--- src/rtl/trigger_capture.sv ---
// trigger_capture: a small logic-analyzer capture engine.
// Once armed, it waits for a pattern match or an edge on the synchronized
// trigger channels. It then records CAPTURE_LEN consecutive samples of the
// synchronized data channels into an internal buffer, starting with the
// trigger cycle. The buffer is drained oldest-first through a pop-style read
// port once the capture is DONE.
//
// Read handshake: rd_en is a request with no back-pressure. A request is
// accepted only in DONE with count > 0 and no arm in the same cycle. Each
// accepted request produces exactly one rd_valid pulse on the next cycle, and
// rd_data is valid with that pulse. Requests that are not accepted are
// dropped without side effects. rd_data keeps its last value between pulses.

module trigger_capture #(
  parameter int TRIG_W      = 3,
  parameter int DATA_W      = 2,
  parameter int CAPTURE_LEN = 9,
  parameter int SYNC_STAGES = 2
) (
  input  logic                             clk,
  input  logic                             rst,
  input  logic                             arm,
  input  logic                             mode,
  input  logic [TRIG_W-1:0]                trig_mask,
  input  logic [TRIG_W-1:0]                trig_value,
  input  logic [$clog2(TRIG_W)-1:0]        edge_sel,
  input  logic                             edge_pol,
  input  logic [TRIG_W-1:0]                trig_in,
  input  logic [DATA_W-1:0]                data_in,
  input  logic                             rd_en,
  output logic [DATA_W-1:0]                rd_data,
  output logic                             rd_valid,
  output logic                             armed,
  output logic                             busy,
  output logic                             done,
  output logic [$clog2(CAPTURE_LEN+1)-1:0] count
);

  localparam int SEL_W = $clog2(TRIG_W);
  localparam int CNT_W = $clog2(CAPTURE_LEN + 1);
  localparam int PTR_W = $clog2(CAPTURE_LEN);

  typedef enum logic [1:0] {
    S_IDLE    = 2'd0,
    S_ARMED   = 2'd1,
    S_CAPTURE = 2'd2,
    S_DONE    = 2'd3
  } state_t;

  // ---------------------------------------------------------------------------
  // Input synchronizers
  // ---------------------------------------------------------------------------
  logic [TRIG_W-1:0] r_trig_sync [SYNC_STAGES];
  logic [DATA_W-1:0] r_data_sync [SYNC_STAGES];
  logic [TRIG_W-1:0] r_prev_s;
  logic [TRIG_W-1:0] w_trig_s;
  logic [DATA_W-1:0] w_data_s;

  // Shift both channel groups through the same number of stages so that
  // the data sample stays cycle-aligned with the trigger that selects it.
  always_ff @(posedge clk or posedge rst) begin
    if (rst) begin
      for (int i = 0; i < SYNC_STAGES; i++) begin
        r_trig_sync[i] <= '0;
        r_data_sync[i] <= '0;
      end
    end else begin
      r_trig_sync[0] <= trig_in;
      r_data_sync[0] <= data_in;
      for (int i = 1; i < SYNC_STAGES; i++) begin
        r_trig_sync[i] <= r_trig_sync[i-1];
        r_data_sync[i] <= r_data_sync[i-1];
      end
    end
  end

  assign w_trig_s = r_trig_sync[SYNC_STAGES-1];
  assign w_data_s = r_data_sync[SYNC_STAGES-1];

  // Keep the previous synchronized trigger word in every state, so an edge
  // that began before arming can never look like a fresh edge.
  always_ff @(posedge clk or posedge rst) begin
    if (rst) begin
      r_prev_s <= '0;
    end else begin
      r_prev_s <= w_trig_s;
    end
  end

  // ---------------------------------------------------------------------------
  // Trigger condition
  // ---------------------------------------------------------------------------
  logic w_cur_bit;
  logic w_prev_bit;
  logic w_pat_hit;
  logic w_edge_hit;
  logic w_cond;

  // Select the watched bit by a compare loop; out-of-range indices select 0.
  always_comb begin
    w_cur_bit  = 1'b0;
    w_prev_bit = 1'b0;
    for (int i = 0; i < TRIG_W; i++) begin
      if (edge_sel == SEL_W'(i)) begin
        w_cur_bit  = w_trig_s[i];
        w_prev_bit = r_prev_s[i];
      end
    end
  end

  assign w_pat_hit  = (((w_trig_s ^ trig_value) & trig_mask) == '0);
  assign w_edge_hit = edge_pol ? (!w_prev_bit &&  w_cur_bit)
                               : ( w_prev_bit && !w_cur_bit);
  assign w_cond     = mode ? w_edge_hit : w_pat_hit;

  // ---------------------------------------------------------------------------
  // Control FSM
  // ---------------------------------------------------------------------------
  state_t             r_state;
  state_t             w_next_state;
  logic [CNT_W-1:0]   r_count;
  logic [PTR_W-1:0]   r_wr_ptr;
  logic [PTR_W-1:0]   r_rd_ptr;
  logic               w_last_write;
  logic               w_clear;
  logic               w_write;
  logic               w_read;

  // The last write is the one that brings the stored count up to CAPTURE_LEN.
  assign w_last_write = (r_count == CNT_W'(CAPTURE_LEN - 1));

  // Advance the FSM state.
  always_ff @(posedge clk or posedge rst) begin
    if (rst) begin
      r_state <= S_IDLE;
    end else begin
      r_state <= w_next_state;
    end
  end

  // Choose the next state. arm is only honoured where it can start a new capture.
  always_comb begin
    w_next_state = r_state;
    case (r_state)
      S_IDLE: begin
        if (arm) w_next_state = S_ARMED;
      end
      S_ARMED: begin
        if (w_cond) w_next_state = S_CAPTURE;
      end
      S_CAPTURE: begin
        if (w_last_write) w_next_state = S_DONE;
      end
      S_DONE: begin
        if (arm) w_next_state = S_ARMED;
      end
      default: w_next_state = S_IDLE;
    endcase
  end

  // Decode the status outputs and datapath strobes from the current state.
  always_comb begin
    armed   = 1'b0;
    busy    = 1'b0;
    done    = 1'b0;
    w_clear = 1'b0;
    w_write = 1'b0;
    w_read  = 1'b0;
    case (r_state)
      S_IDLE: begin
        w_clear = arm;
      end
      S_ARMED: begin
        armed   = 1'b1;
        w_write = w_cond;
      end
      S_CAPTURE: begin
        busy    = 1'b1;
        w_write = 1'b1;
      end
      S_DONE: begin
        done    = 1'b1;
        w_clear = arm;
        // A re-arm in the same cycle discards the read request.
        w_read  = rd_en && !arm && (r_count != '0);
      end
      default: begin
        w_clear = 1'b0;
      end
    endcase
  end

  // ---------------------------------------------------------------------------
  // Pointers and occupancy
  // ---------------------------------------------------------------------------

  // Writes happen only while filling and reads only in DONE, so the two
  // never overlap. Every arm restarts both pointers at index 0, so the
  // pointers never wrap.
  always_ff @(posedge clk or posedge rst) begin
    if (rst) begin
      r_wr_ptr <= '0;
      r_rd_ptr <= '0;
      r_count  <= '0;
    end else if (w_clear) begin
      r_wr_ptr <= '0;
      r_rd_ptr <= '0;
      r_count  <= '0;
    end else if (w_write) begin
      r_wr_ptr <= r_wr_ptr + 1'b1;
      r_count  <= r_count + 1'b1;
    end else if (w_read) begin
      r_rd_ptr <= r_rd_ptr + 1'b1;
      r_count  <= r_count - 1'b1;
    end
  end

  assign count = r_count;

  // ---------------------------------------------------------------------------
  // Sample buffer
  // ---------------------------------------------------------------------------
  logic [DATA_W-1:0] r_buf [CAPTURE_LEN];

  // The storage has no reset. Stale contents are unreachable because count
  // restarts at 0 on every arm.
  always_ff @(posedge clk) begin
    if (w_write) begin
      r_buf[r_wr_ptr] <= w_data_s;
    end
  end

  // Register the popped sample and its one-cycle valid strobe.
  always_ff @(posedge clk or posedge rst) begin
    if (rst) begin
      rd_data  <= '0;
      rd_valid <= 1'b0;
    end else begin
      rd_valid <= w_read;
      if (w_read) begin
        rd_data <= r_buf[r_rd_ptr];
      end
    end
  end

endmodule

--- config.mk ---
export PLATFORM = ihp-sg13g2
export DESIGN_NAME = trigger_capture
export DESIGN_NICKNAME = d
export VERILOG_FILES = /design/src/rtl/trigger_capture.sv
export SDC_FILE = /design/constraint.sdc
export NUM_CORES = 1
export LEC_CHECK = 0
export BUFFER_PORTS_ARGS = -buffer_cell sg13g2_buf_2
export CAP_MARGIN = 20
export CORE_MARGIN = 20
export CORE_UTILIZATION = 55
export CTS_CLUSTER_SIZE = 8
export DETAILED_ROUTE_END_ITERATION = 7
export PLACE_DENSITY = 0.78
export REMOVE_ABC_BUFFERS = 1
export SLEW_MARGIN = 15
export SYNTH_ARGS = -nofsm -noshare
export SYNTH_HDL_FRONTEND = slang
export SYNTH_SLANG_ARGS = --single-unit
--- constraint.sdc ---
create_clock -name clk -period 1.84 [get_ports clk]
set_input_delay 0.368 -clock clk [delete_from_list [all_inputs] [get_ports clk]]
set_output_delay 0.368 -clock clk [all_outputs]
set_load 0.03 [all_outputs]
# After elaboration in Yosys (flattened, before gate mapping)
# Memories as Yosys holds them, arrays and structs flattened. A register that Yosys moved wholly into a read port is not among the register bits.
# Cells that the tools add are included.
# W data, S select, Z words.
# word_totals
regBits	28
mem_bits_rw	18
input_bits	19
word_cells	72
memories	1
# op_classes
n_addsub	4
eq_ne	10
muxes	28
bitwise_logic	2
n_reduce_logical	17
# mem_list
memory	depth	width	rd	rd_ports_with_merged_regs	write_ports	line	source
r_buf	9	2	1	1	1	223	logic [DATA_W-1:0] r_buf [CAPTURE_LEN];
# ops
operator	count
$mux W4	8
$mux W1	15
$add A4 B1 Y4 const B	3
$eq A2 B2 Y1 const B	3
$mux W2	3
$ne A2 B2 Y1 const B	3
$pmux W2 S3	1
$eq A2 B1 Y1 const B	2
$eq A4 B4 Y1 const B	1
$logic_and A1 B1 Y1	4
$logic_not A2 Y1	2
$reduce_bool A2 Y1	2
$reduce_bool A4 Y1	1
$sub A4 B1 Y4 const B	1
$and A3 B3 Y3	1
$logic_not A1 Y1	3
$logic_not A3 Y1	1
$reduce_and A3 Y1	1
$reduce_bool A3 Y1	1
$xor A3 B3 Y3	1
$ne A2 B1 Y1 const B	1
$pmux W1 S2	1
$reduce_and A2 Y1	1
$reduce_or A2 Y1	1

# Longest topological paths before layout
# Gate-level depths: netlist (run 1).
# logic_depth
ltp_word	11
ltp_mapped	8
depth_no_buf	6

# Worst setup path before layout (run 1)
# Ideal clock, no wire load.
# synth_path
path_kind	input-to-reg
start	input port edge_sel[1]
end	register r_count[0] (netlist: count[0])
arrival_time_ps	1365
setup_slack_ps	357
path_stages	7
cell_sequence	mux2_1 a22oi_1 mux2_2 o21ai_1 buf_8 nand3b_1 mux2_1
# synth_via
elab_chain_len	11
elab_cells_between_ends	19
classes_between	2 x eq/ne; 11 x mux; 6 x reduce/logical
# synth_rtl
item	line	source
start, declared	26	input logic [$clog2(TRIG_W)-1:0] edge_sel,
$logic_not A2 Y1	104	if (edge_sel == SEL_W'(i)) begin
$mux W1 (3 in a row)	104	
$logic_not A1 Y1, on equally long branches	113, 112	
$logic_and A1 B1 Y1, on equally long branches	113, 112	
$mux W1 *	112	assign w_edge_hit = edge_pol ? (!w_prev_bit && w_cur_bit)
$mux W1 *	114	assign w_cond = mode ? w_edge_hit : w_pat_hit;
$pmux W1 S2 *	169	case (r_state)
$mux W4	209	end else if (w_write) begin
$mux W4	205	end else if (w_clear) begin
end signal, assigned	211	r_count <= r_count + 1'b1;
end signal, assigned	214	r_count <= r_count - 1'b1;
end, declared	121	logic [CNT_W-1:0] r_count;
# Every way passes the cells marked *; elsewhere a longest branch is shown, timed or not.
# A chain may end at the register's enable or synchronous reset.

# Worst setup path in the final report (run 1)
# layout_path
start	input port edge_sel[1]
end	memory r_buf[6][0]
# layout_via
elab_chain_len	11
elab_cells_between_ends	18
classes_between	2 x eq/ne; 11 x mux; 5 x reduce/logical
# layout_rtl
item	line	source
$logic_not A2 Y1	104	
$mux W1 (3 in a row)	104	
$logic_not A1 Y1, on equally long branches	113, 112	
$logic_and A1 B1 Y1, on equally long branches	113, 112	
$mux W1 *	112	
$mux W1 *	114	
$pmux W1 S2 *	169	
$mux W1 *	228	if (w_write) begin
$mux W1 (not written as such) *	229	r_buf[r_wr_ptr] <= w_data_s;
end, declared	223	
# Marks and branches as above.

==> impl_metrics.csv, run 1 <==
group,metric,value,unit
run_status,status,"complete, no violations",
finish,final_core_util,65.77,%
worst_setup_path,critical_path.max_fanout,7,
yosys,netlist.area_leader.share,53.91,%
placement,dp_hpwl,5.056,mm
placement,finalWeightedCongestion,0.5068,
worst_setup_path,worstPathArrival,1.64,ns
global_routing,grt_pass1_vias,1782,
global_routing,grt_max_degree,9,
worst_hold_path,worst_hold_path_type,"register to register",
finish,final_nets,303,
pwr,sw_frac_of_total,25.26,%
sta,finClkSkew,0.005367,ns
routing,wire_per_inst,22.61,microns
die,die-width,129.1,microns
yosys,seq_area_frac_synth,53.91,%
die,die_height,129.1,microns
sta,slew_headroom,88.69,%
finish,drive_above_1_share,17.73,%
run,maxCapViolations,0,
worst_setup_path,r2r_setup_slack,0.35,ns
placement,io_buffers,28,
pwr,netSwitchingPower,830.5,uW
global_routing,grt_pass1_wl,10.45,mm
global_routing,antenna_found_initial,0,
yosys,syn_area_per_cell,19.56,sq um
die,coreArea,7385,sq um
sta,hold_viol_final,0,
pwr,p_seq_share,60.2,%
sta,tns,0,ns
pwr,powerDensity,677.0,nW/um^2
routing,firstDrtPassIters,5,
yosys,ys_types,32,
pwr,p_int,2457,uW
yosys,ys_warn_count,1,
pwr,p_comb_share,28.1,%
clock_tree,cts.sink_count,48,
yosys,synth-main-ff-cell,"dfrbpq_1",
sta,tightest_slew,0.2836,ns
yosys,synth.area.top_cells,"dfrbpq_1, mux2_1, a21oi_1",
routing,drt_wl_total,6.377,mm
yosys,ys_seq_elements,48,
placement,dp_slack,0.1013,ns
clock_tree,cts_tree,"built",
clock_tree,cts_htree_levels,3,
finish,area_delta_synth_final,11.36,%
worst_setup_path,startpoint,"edge_sel[1]",
pwr,peakVddDrop,4.460,mV
sta,final_max_slew_viol_count,0,
sta,drv_fanout,0,
routing,wl_metal4,157,microns
worst_setup_path,worstReg2RegEnd,"r_buf[6][0]",
clock_tree,ctsRootBufferMaster,"buf_4",
clock_tree,cts_setup_buffers,0,
die,start_util,59.07,%
routing,vias_per_cell,5.858,
worst_setup_path,critPathLaunchType,"primary input",
die,rows,22,
worst_setup_path,end_kind,"register",
die,taps,0,
routing,wl_metal3,2.832,mm
clock_tree,ctsHoldBuffers,0,
worst_setup_path,r2r-start,"w_trig_s[0]",
routing,drc_errors,0,
yosys,yosys.cell_count.top_type,"dfrbpq_1",
routing,drtAntennaViolNets,0,
pwr,power.leakage,0.1856,uW
worst_setup_path,cp-endpoint,"r_buf[6][0]",
worst_setup_path,crit_type,"primary input to register",
sta,finalCritPeriodShare,83.00,%
pwr,clkPwrFrac,11.7,%
routing,num_vias,1652,
worst_setup_path,worstRegToRegCells,7,
die,die_area,16660,sq um
sta,final-setup-viol-count,0,
clock_tree,clockBufferDepth,2,
sta,rsz0062_at_grt,"false",
worst_setup_path,required,1.95,ns
yosys,syn_inst,223,
die,io_pins,29,
sta,finalWorstSetupSlack,0.3128,ns
clock_tree,clk_latency,0.23,ns
routing,drtIter0Drc,53,
clock_tree,cts.reportedPaths.clkPinSlew,0.04,ns
global_routing,gr-total-overflow,0,
clock_tree,cts_made_buffers,9,
finish,antennaDiodeCount,0,
yosys,netlist_top_cells_count,"dfrbpq_1, mux2_1, nor2_1, a21oi_1, nand2_1",
sta,period_minus_slack,1.527,ns
clock_tree,post_cts_resize_count,0,
global_routing,gr-usage-all-layers,5.738,%
yosys,synth_area,4362,sq um
sta,fmax,0.6548,GHz
routing,wirelength_metal2,3.387,mm
yosys,synth.largest_area_cell,"dfrbpq_1",
[cell type report]
class / instances / area, sq um
fillers: 351 / 2527
flip-flops and latches: 48 / 2351
multi-input cells: 151 / 1804
repair buffers: 45 / 381.0
clock buffers: 9 / 130.6
tie cells: 18 / 130.6
inverters: 11 / 59.88
[power groups by stage]
stage | sequential (uW) | clock [uW] | combinational [uW]
3_3_place_gp | 2000 | 0 | 912
5_1_grt | 2010 | 435 | 1020
3_5_place_dp | 2000 | 0 | 924
4_1_cts | 1980 | 399 | 929
2_1_floorplan | 2030 | 0 | 625
6_report | 1980 | 384 | 925
[worst min path at each step]
stage                             end            from  cells past startpoint  slack [ns]
final                     w_trig_s[0]  r_trig_sync[3]                      0        0.19
after floorplan           w_data_s[0]  r_data_sync[2]                      0        0.18
after global placement    w_data_s[0]  r_data_sync[2]                      0        0.18
after global routing      w_trig_s[0]  r_trig_sync[3]                      0        0.20
after CTS                 w_trig_s[0]  r_trig_sync[3]                      0        0.19
after detailed placement  w_data_s[0]  r_data_sync[2]                      0        0.19
[cell families (layout without fill, tap and decap cells)]
group / count (synthesis) / after routing / share of synthesized area, %
XOR/XNOR: 7 / 7 / 2.330
other: 1 / 18 / 0.1664
flip-flops: 48 / 48 / 53.91
multiplexers: 29 / 29 / 13.94
AO/OA/AOI/OAI: 50 / 50 / 12.10
AND/OR/NAND/NOR: 65 / 65 / 12.98
buffers and inverters: 23 / 65 / 4.576
[per-stage QoR]
step	hold WS [ns]	area, sq um	total power, uW	cells
2_1_floorplan	0.1836	4345	2655	228
3_3_place_gp	0.1844	4727	2909	273
3_5_place_dp	0.1884	4727	2926	273
4_1_cts	0.1933	4857	3313	282
5_1_grt	0.1958	4857	3466	282
6_report	0.1915	4857	3288	282
[critical path: stages]
cell	delay, ns
buf_2	0.08
mux2_1	0.16
a22oi_1	0.10
mux2_2	0.25
o21ai_1	0.22
buf_2	0.21
a21oi_2	0.10
mux2_1	0.15
[flip-flops by register name, summed over array words and instances (netlist names)]
register and flops:
rd_valid 1, w_trig_s 3, r_prev_s 3, r_rd_ptr 4
w_data_s 2, rd_data 2, r_data_sync 2, r_wr_ptr 4
r_trig_sync 3, r_state 2, r_buf 18, count 4
[cell usage in the layout (no fill, tap or decap), types with 3 or more instances in the layout]
master and instances:
nand3_1 7, buf_2 30, xor2_1 6, dfrbpq_1 48, a21oi_1 18, mux2_1 24
nor2b_1 5, buf_4 9, nor2_1 19, inv_1 11, nand2_1 15, a21o_1 6
a21oi_2 7, tiehi 18, nor3_1 3, o21ai_1 13, buf_1 15, nand2b_1 4
a22oi_1 5, mux4_1 4
[layer usage]
layer / vias up / track usage [%] / share of wire [%]
Metal3: 26 / 9.505 / 44
Metal5: - / 0 / 0
Metal2: 707 / 13.95 / 53
Metal4: 0 / 0 / 2.5
Metal1: 919 / - / -
No activity file was read; power rests on OpenSTA's default activity.
==> inputs of run 2 (changes only) <==
CORE_UTILIZATION = 52   (was 55)
PLACE_DENSITY = 0.77   (was 0.78)
clock period = 1.2 ns   (was 1.84 ns; I/O delays follow)
==> impl_metrics.csv, run 2 (synthesized netlist as in run 1, its figures left out) <==
group,metric,value,unit
placement,dp_slack,-0.2778,ns
die,rows,23,
finish,top_register,"r_buf",
sta,hold_viol_final,0,
finish,final_nets,325,
global_routing,gr-total-overflow,0,
clock_tree,cts.sink_count,48,
clock_tree,clk_latency,0.23,ns
run,maxCapViolations,0,
clock_tree,clockBufferDepth,2,
placement,dp_hpwl,5.447,mm
run_status,violations,"setup timing",
sta,rsz0062_at_grt,"true",
routing,vias_per_cell,5.743,
die,die_height,131.6,microns
worst_setup_path,critPathLaunchType,"register",
run_status,status,"complete, but fails checks",
sta,fmax,0.7680,GHz
pwr,peakVddDrop,4.492,mV
placement,io_buffers,28,
routing,num_vias,1746,
global_routing,grt_pass1_wl,11.20,mm
worst_setup_path,end_kind,"register",
finish,final_common_cell,"dfrbpq_1",
die,die-width,131.6,microns
sta,final-setup-viol-count,28,
clock_tree,cts_made_buffers,9,
pwr,powerDensity,1018,nW/um^2
die,die_area,17310,sq um
sta,final_max_slew_viol_count,0,
global_routing,gr-usage-all-layers,5.795,%
routing,drt_wl_total,6.964,mm
finish,largest_reg_flops,18,
clock_tree,cts_htree_levels,3,
die,coreArea,7929,sq um
sta,drv_fanout,0,
finish,drive_above_1_share,20.72,%
finish,final_core_util,64.81,%
routing,drtAntennaViolNets,0,
sta,slew_headroom,91.27,%
worst_setup_path,crit_type,"register to register",
routing,firstDrtPassIters,4,
finish,mostFrequentLayoutCells,"dfrbpq_1, buf_1, buf_2, mux2_1, nor2_1",
clock_tree,cts.reportedPaths.clkPinSlew,0.04,ns
clock_tree,cts_tree,"built",
pwr,power.leakage,0.2067,uW
clock_tree,ctsRootBufferMaster,"buf_4",
worst_setup_path,r2r_setup_slack,-0.10,ns
routing,wire_per_inst,22.91,microns
worst_setup_path,worstPathArrival,1.42,ns
die,start_util,55.01,%
finish,area_delta_synth_final,17.80,%
die,taps,0,
worst_hold_path,worst_hold_path_type,"primary input to register",
global_routing,antenna_found_initial,0,
routing,drc_errors,0,
finish,antennaDiodeCount,0,
sta,finalWorstSetupSlack,-0.1021,ns
sta,finClkSkew,0.004362,ns
sta,finalCritPeriodShare,108.5,%
placement,dp.cells,292,
sta,tightest_slew,0.2188,ns
worst_setup_path,critical_path.max_fanout,8,
placement,finalWeightedCongestion,0.4837,
routing,drtIter0Drc,115,
global_routing,grt_pass1_vias,1785,
sta,tns,-1.901,ns
worst_setup_path,required,1.31,ns
sta,period_minus_slack,1.302,ns
global_routing,grt_max_degree,9,
die,io_pins,29,
finish,instances_no_fill,304,
run 2: path summary, 6_finish.rpt:
path | from | endpoint | cells past startpoint
worst min register to register | r_data_sync[3] | w_data_s[1] | 0
worst max-delay path | w_trig_s[0] | r_buf[2][1] | 8
max in group asynchronous | rst | w_trig_s[1] | 3
worst max register to register | w_trig_s[0] | r_buf[2][1] | 8
worst min-delay path | trig_in[2] | r_trig_sync[5] | 1
min in group asynchronous | rst | r_state[1] | 2
run 2: critical path, stage by stage, from the launching register on:
cell and delay [ns]:
dfrbpq_2 0.20, mux2_1 0.11, a22oi_1 0.10, mux2_2 0.20, o21ai_1 0.15, buf_8 0.13, buf_16 0.08, a21oi_2 0.07
mux2_1 0.14
run 2: area by class of cell:
type / instances / area (sq um)
flip-flops and latches: 48 / 2357
fillers: 373 / 2791
multi-input cells: 151 / 1831
inverters: 11 / 59.88
repair buffers: 67 / 629.6
clock buffers: 9 / 130.6
tie cells: 18 / 130.6
run 2: layer usage:
layer   wire length [microns]  GRT usage (%)  vias up  part of all wire (%)
Metal1                      -              -      967                     -
Metal2                   4080          15.87      757                    59
Metal3                   2773          8.303       22                    40
Metal4                    110              0        0                   1.6
Metal5                      0              0        -                     0
run 2: through the flow:
stage,power (uW),cell area (sq um),hold WS [ns]
3_5_place_dp,4639,4966,0.1842
2_1_floorplan,4071,4345,0.1836
3_3_place_gp,4595,4966,0.1848
4_1_cts,5237,5113,0.08510
5_1_grt,5502,5138,0.06954
6_report,5232,5138,0.09398
run 2: timing repair:
action,in CTS,in global routing
pin swaps,17,9
setup endpoints to repair,25,30
resized for setup,3,7
setup buffers,1,3
hold buffers,0,0
run 2: power breakdown:
group          switching [uW]  total [uW]  internal (uW)
clock                     322         597            275
sequential                232        3040           2810
combinational             790        1590            802
==> inputs of run 3 (changes only) <==
==> constraint.sdc (replaced) <==
create_clock -name clk -period 1.2 [get_ports clk]
set_input_delay 0.12 -clock clk [delete_from_list [all_inputs] [get_ports clk]]
set_output_delay 0.12 -clock clk [all_outputs]
set_load 0.03 [all_outputs]
==> impl_metrics.csv, run 3 (synthesized netlist as in run 1, its figures left out) <==
group,metric,value,unit
sta,finalCritPeriodShare,107.7,%
pwr,peakVddDrop,9.506,mV
routing,wl_metal3,2.765,mm
die,io_pins,29,
sta,slew_headroom,90.92,%
worst_setup_path,worstPathArrival,1.40,ns
finish,top_register,"r_buf",
finish,largest_reg_flops,18,
sta,rsz0062_at_grt,"true",
sta,timing.hold.ws,0.1790,ns
die,start_util,55.01,%
placement,dp_hpwl,5.387,mm
clock_tree,cts_tree,"built",
worst_setup_path,slowest_delay,0.22,ns
sta,period_minus_slack,1.292,ns
clock_tree,cts.sink_count,48,
worst_setup_path,critPathLaunchType,"register",
die,rows,23,
sta,tightest_slew,0.2276,ns
worst_setup_path,cp-endpoint,"r_buf[2][0]",
global_routing,grt_pass1_vias,1856,
finish,area_delta_synth_final,19.68,%
worst_setup_path,critical_path.max_fanout,8,
clock_tree,ctsRootBufferMaster,"buf_4",
worst_setup_path,cp_cell_sequence,"mux2_1 -> a22oi_1 -> mux2_2 -> o21ai_1 -> buf_8 -> buf_16 -> a21oi_2 -> mux2_1",
finish,mostFrequentLayoutCells,"dfrbpq_1, buf_2, buf_1, mux2_1, nor2_1",
routing,vias_per_cell,5.612,
finish,final_nets,328,
worst_setup_path,r2r-start,"w_trig_s[2]",
global_routing,grt_pass1_wl,11.17,mm
routing,firstDrtPassIters,4,
global_routing,grt_max_degree,9,
sta,final-setup-viol-count,26,
pwr,finalPower,5229,uW
worst_setup_path,critPathSlowestCell,"mux2_2",
worst_setup_path,r2r_setup_slack,-0.09,ns
finish,fillerInstances,359,
sta,finalWorstSetupSlack,-0.09246,ns
run_status,violations,"setup timing",
global_routing,gr-total-overflow,0,
clock_tree,clk_latency,0.23,ns
routing,drtIter0Drc,79,
routing,drc_errors,0,
clock_tree,cts_htree_levels,3,
worst_setup_path,startpoint,"w_trig_s[2]",
worst_hold_path,worst_hold_path_type,"primary input to register",
pwr,power.leakage,0.2061,uW
worst_hold_path,hp-start,"rd_en",
routing,drt_wl_total,6.806,mm
sta,finClkSkew,0.009600,ns
clock_tree,cts.reportedPaths.clkPinSlew,0.04,ns
global_routing,antenna_found_initial,0,
run,maxCapViolations,0,
finish,final_core_util,65.84,%
clock_tree,cts_made_buffers,9,
finish,final_common_cell,"dfrbpq_1",
die,taps,0,
clock_tree,clockBufferDepth,2,
die,coreArea,7929,sq um
placement,io_buffers,28,
worst_setup_path,worstReg2RegEnd,"r_buf[2][0]",
routing,wire_per_inst,22.17,microns
sta,hold_viol_final,0,
die,die-width,131.6,microns
finish,drive_above_1_share,20.85,%
routing,wirelength_metal2,3.908,mm
routing,wl_metal4,116,microns
pwr,powerDensity,1002,nW/um^2
placement,finalWeightedCongestion,0.4842,
worst_setup_path,required,1.31,ns
finish,antennaDiodeCount,0,
die,die_height,131.6,microns
sta,drv_fanout,0,
worst_setup_path,path_common_cell,"mux2_1",
sta,fmax,0.7737,GHz
run_status,status,"complete, but fails checks",
worst_setup_path,worstRegToRegCells,8,
worst_setup_path,end_kind,"register",
worst_setup_path,crit_type,"register to register",
global_routing,gr-usage-all-layers,5.708,%
sta,tns,-1.692,ns
routing,drtAntennaViolNets,0,
routing,num_vias,1723,
sta,final_max_slew_viol_count,0,
die,die_area,17310,sq um
## run 3: cell types whose count changed in the layout (fill, tap and decap cells not counted)
cell and change:
buf_2 +1, a21oi_1 +2, buf_1 -6, nor3_2 -1, a21oi_2 -2, dlygate4sd3_1 +5
buf_8 +1, nor3_1 +1, buf_4 +2
## run 3: layout make-up
class	count	area [sq um]	area share, %
clock buffer	9	130.6	2.503
tie	18	130.6	2.503
multi-input combinational	151	1813	34.72
sequential	48	2357	45.15
inverter	11	59.88	1.147
timing repair buffer	70	729.4	13.97
## run 3: worst min-delay path by stage
stage | to | slack, ns | cells past startpoint
after global routing | rd_valid | 0.16 | 4
after CTS | rd_valid | 0.18 | 4
after detailed placement | w_trig_s[1] | 0.19 | 0
final | rd_valid | 0.18 | 4
after global placement | w_trig_s[2] | 0.19 | 0
after floorplan | r_data_sync[2] | 0.15 | 0
## run 3: repair_timing
action                                  in CTS  in global routing
hold buffers                                 5                  0
gates cloned                                 0                  0
resized for setup                            2                  8
pin swaps                                   15                 14
endpoints found under the hold margin        5                  0
setup buffers                                4                  0
endpoints found under the setup margin      26                 31
## run 3: layer usage
layer | up-vias | part of all wire (%) | global-route usage [%]
Metal5 | - | 0.22 | 0
Metal4 | 2 | 1.7 | 0
Metal2 | 725 | 57 | 15.22
Metal1 | 972 | - | -
Metal3 | 24 | 41 | 8.486
## run 3: worst max-delay path: cells and delay by family (launching register included)
kind	cells	cell delay (ns)
mux	3	0.47
compound gates	3	0.32
buf+inv	2	0.20
flops	1	0.19
## run 3: stage by stage
stage	setup slack, ns	instance area (sq um)	cells
floorplan	-0.3939	4345	228
global placement	-0.1036	4946	290
detailed placement	-0.1313	4946	290
CTS	-0.07413	5191	308
global route	-0.1577	5220	307
finish	-0.09246	5220	307
## run 3: where the power goes
part	total (uW)	switching (uW)	internal, uW
clock	592	316	275
combinational	1600	781	818
sequential	3040	228	2810
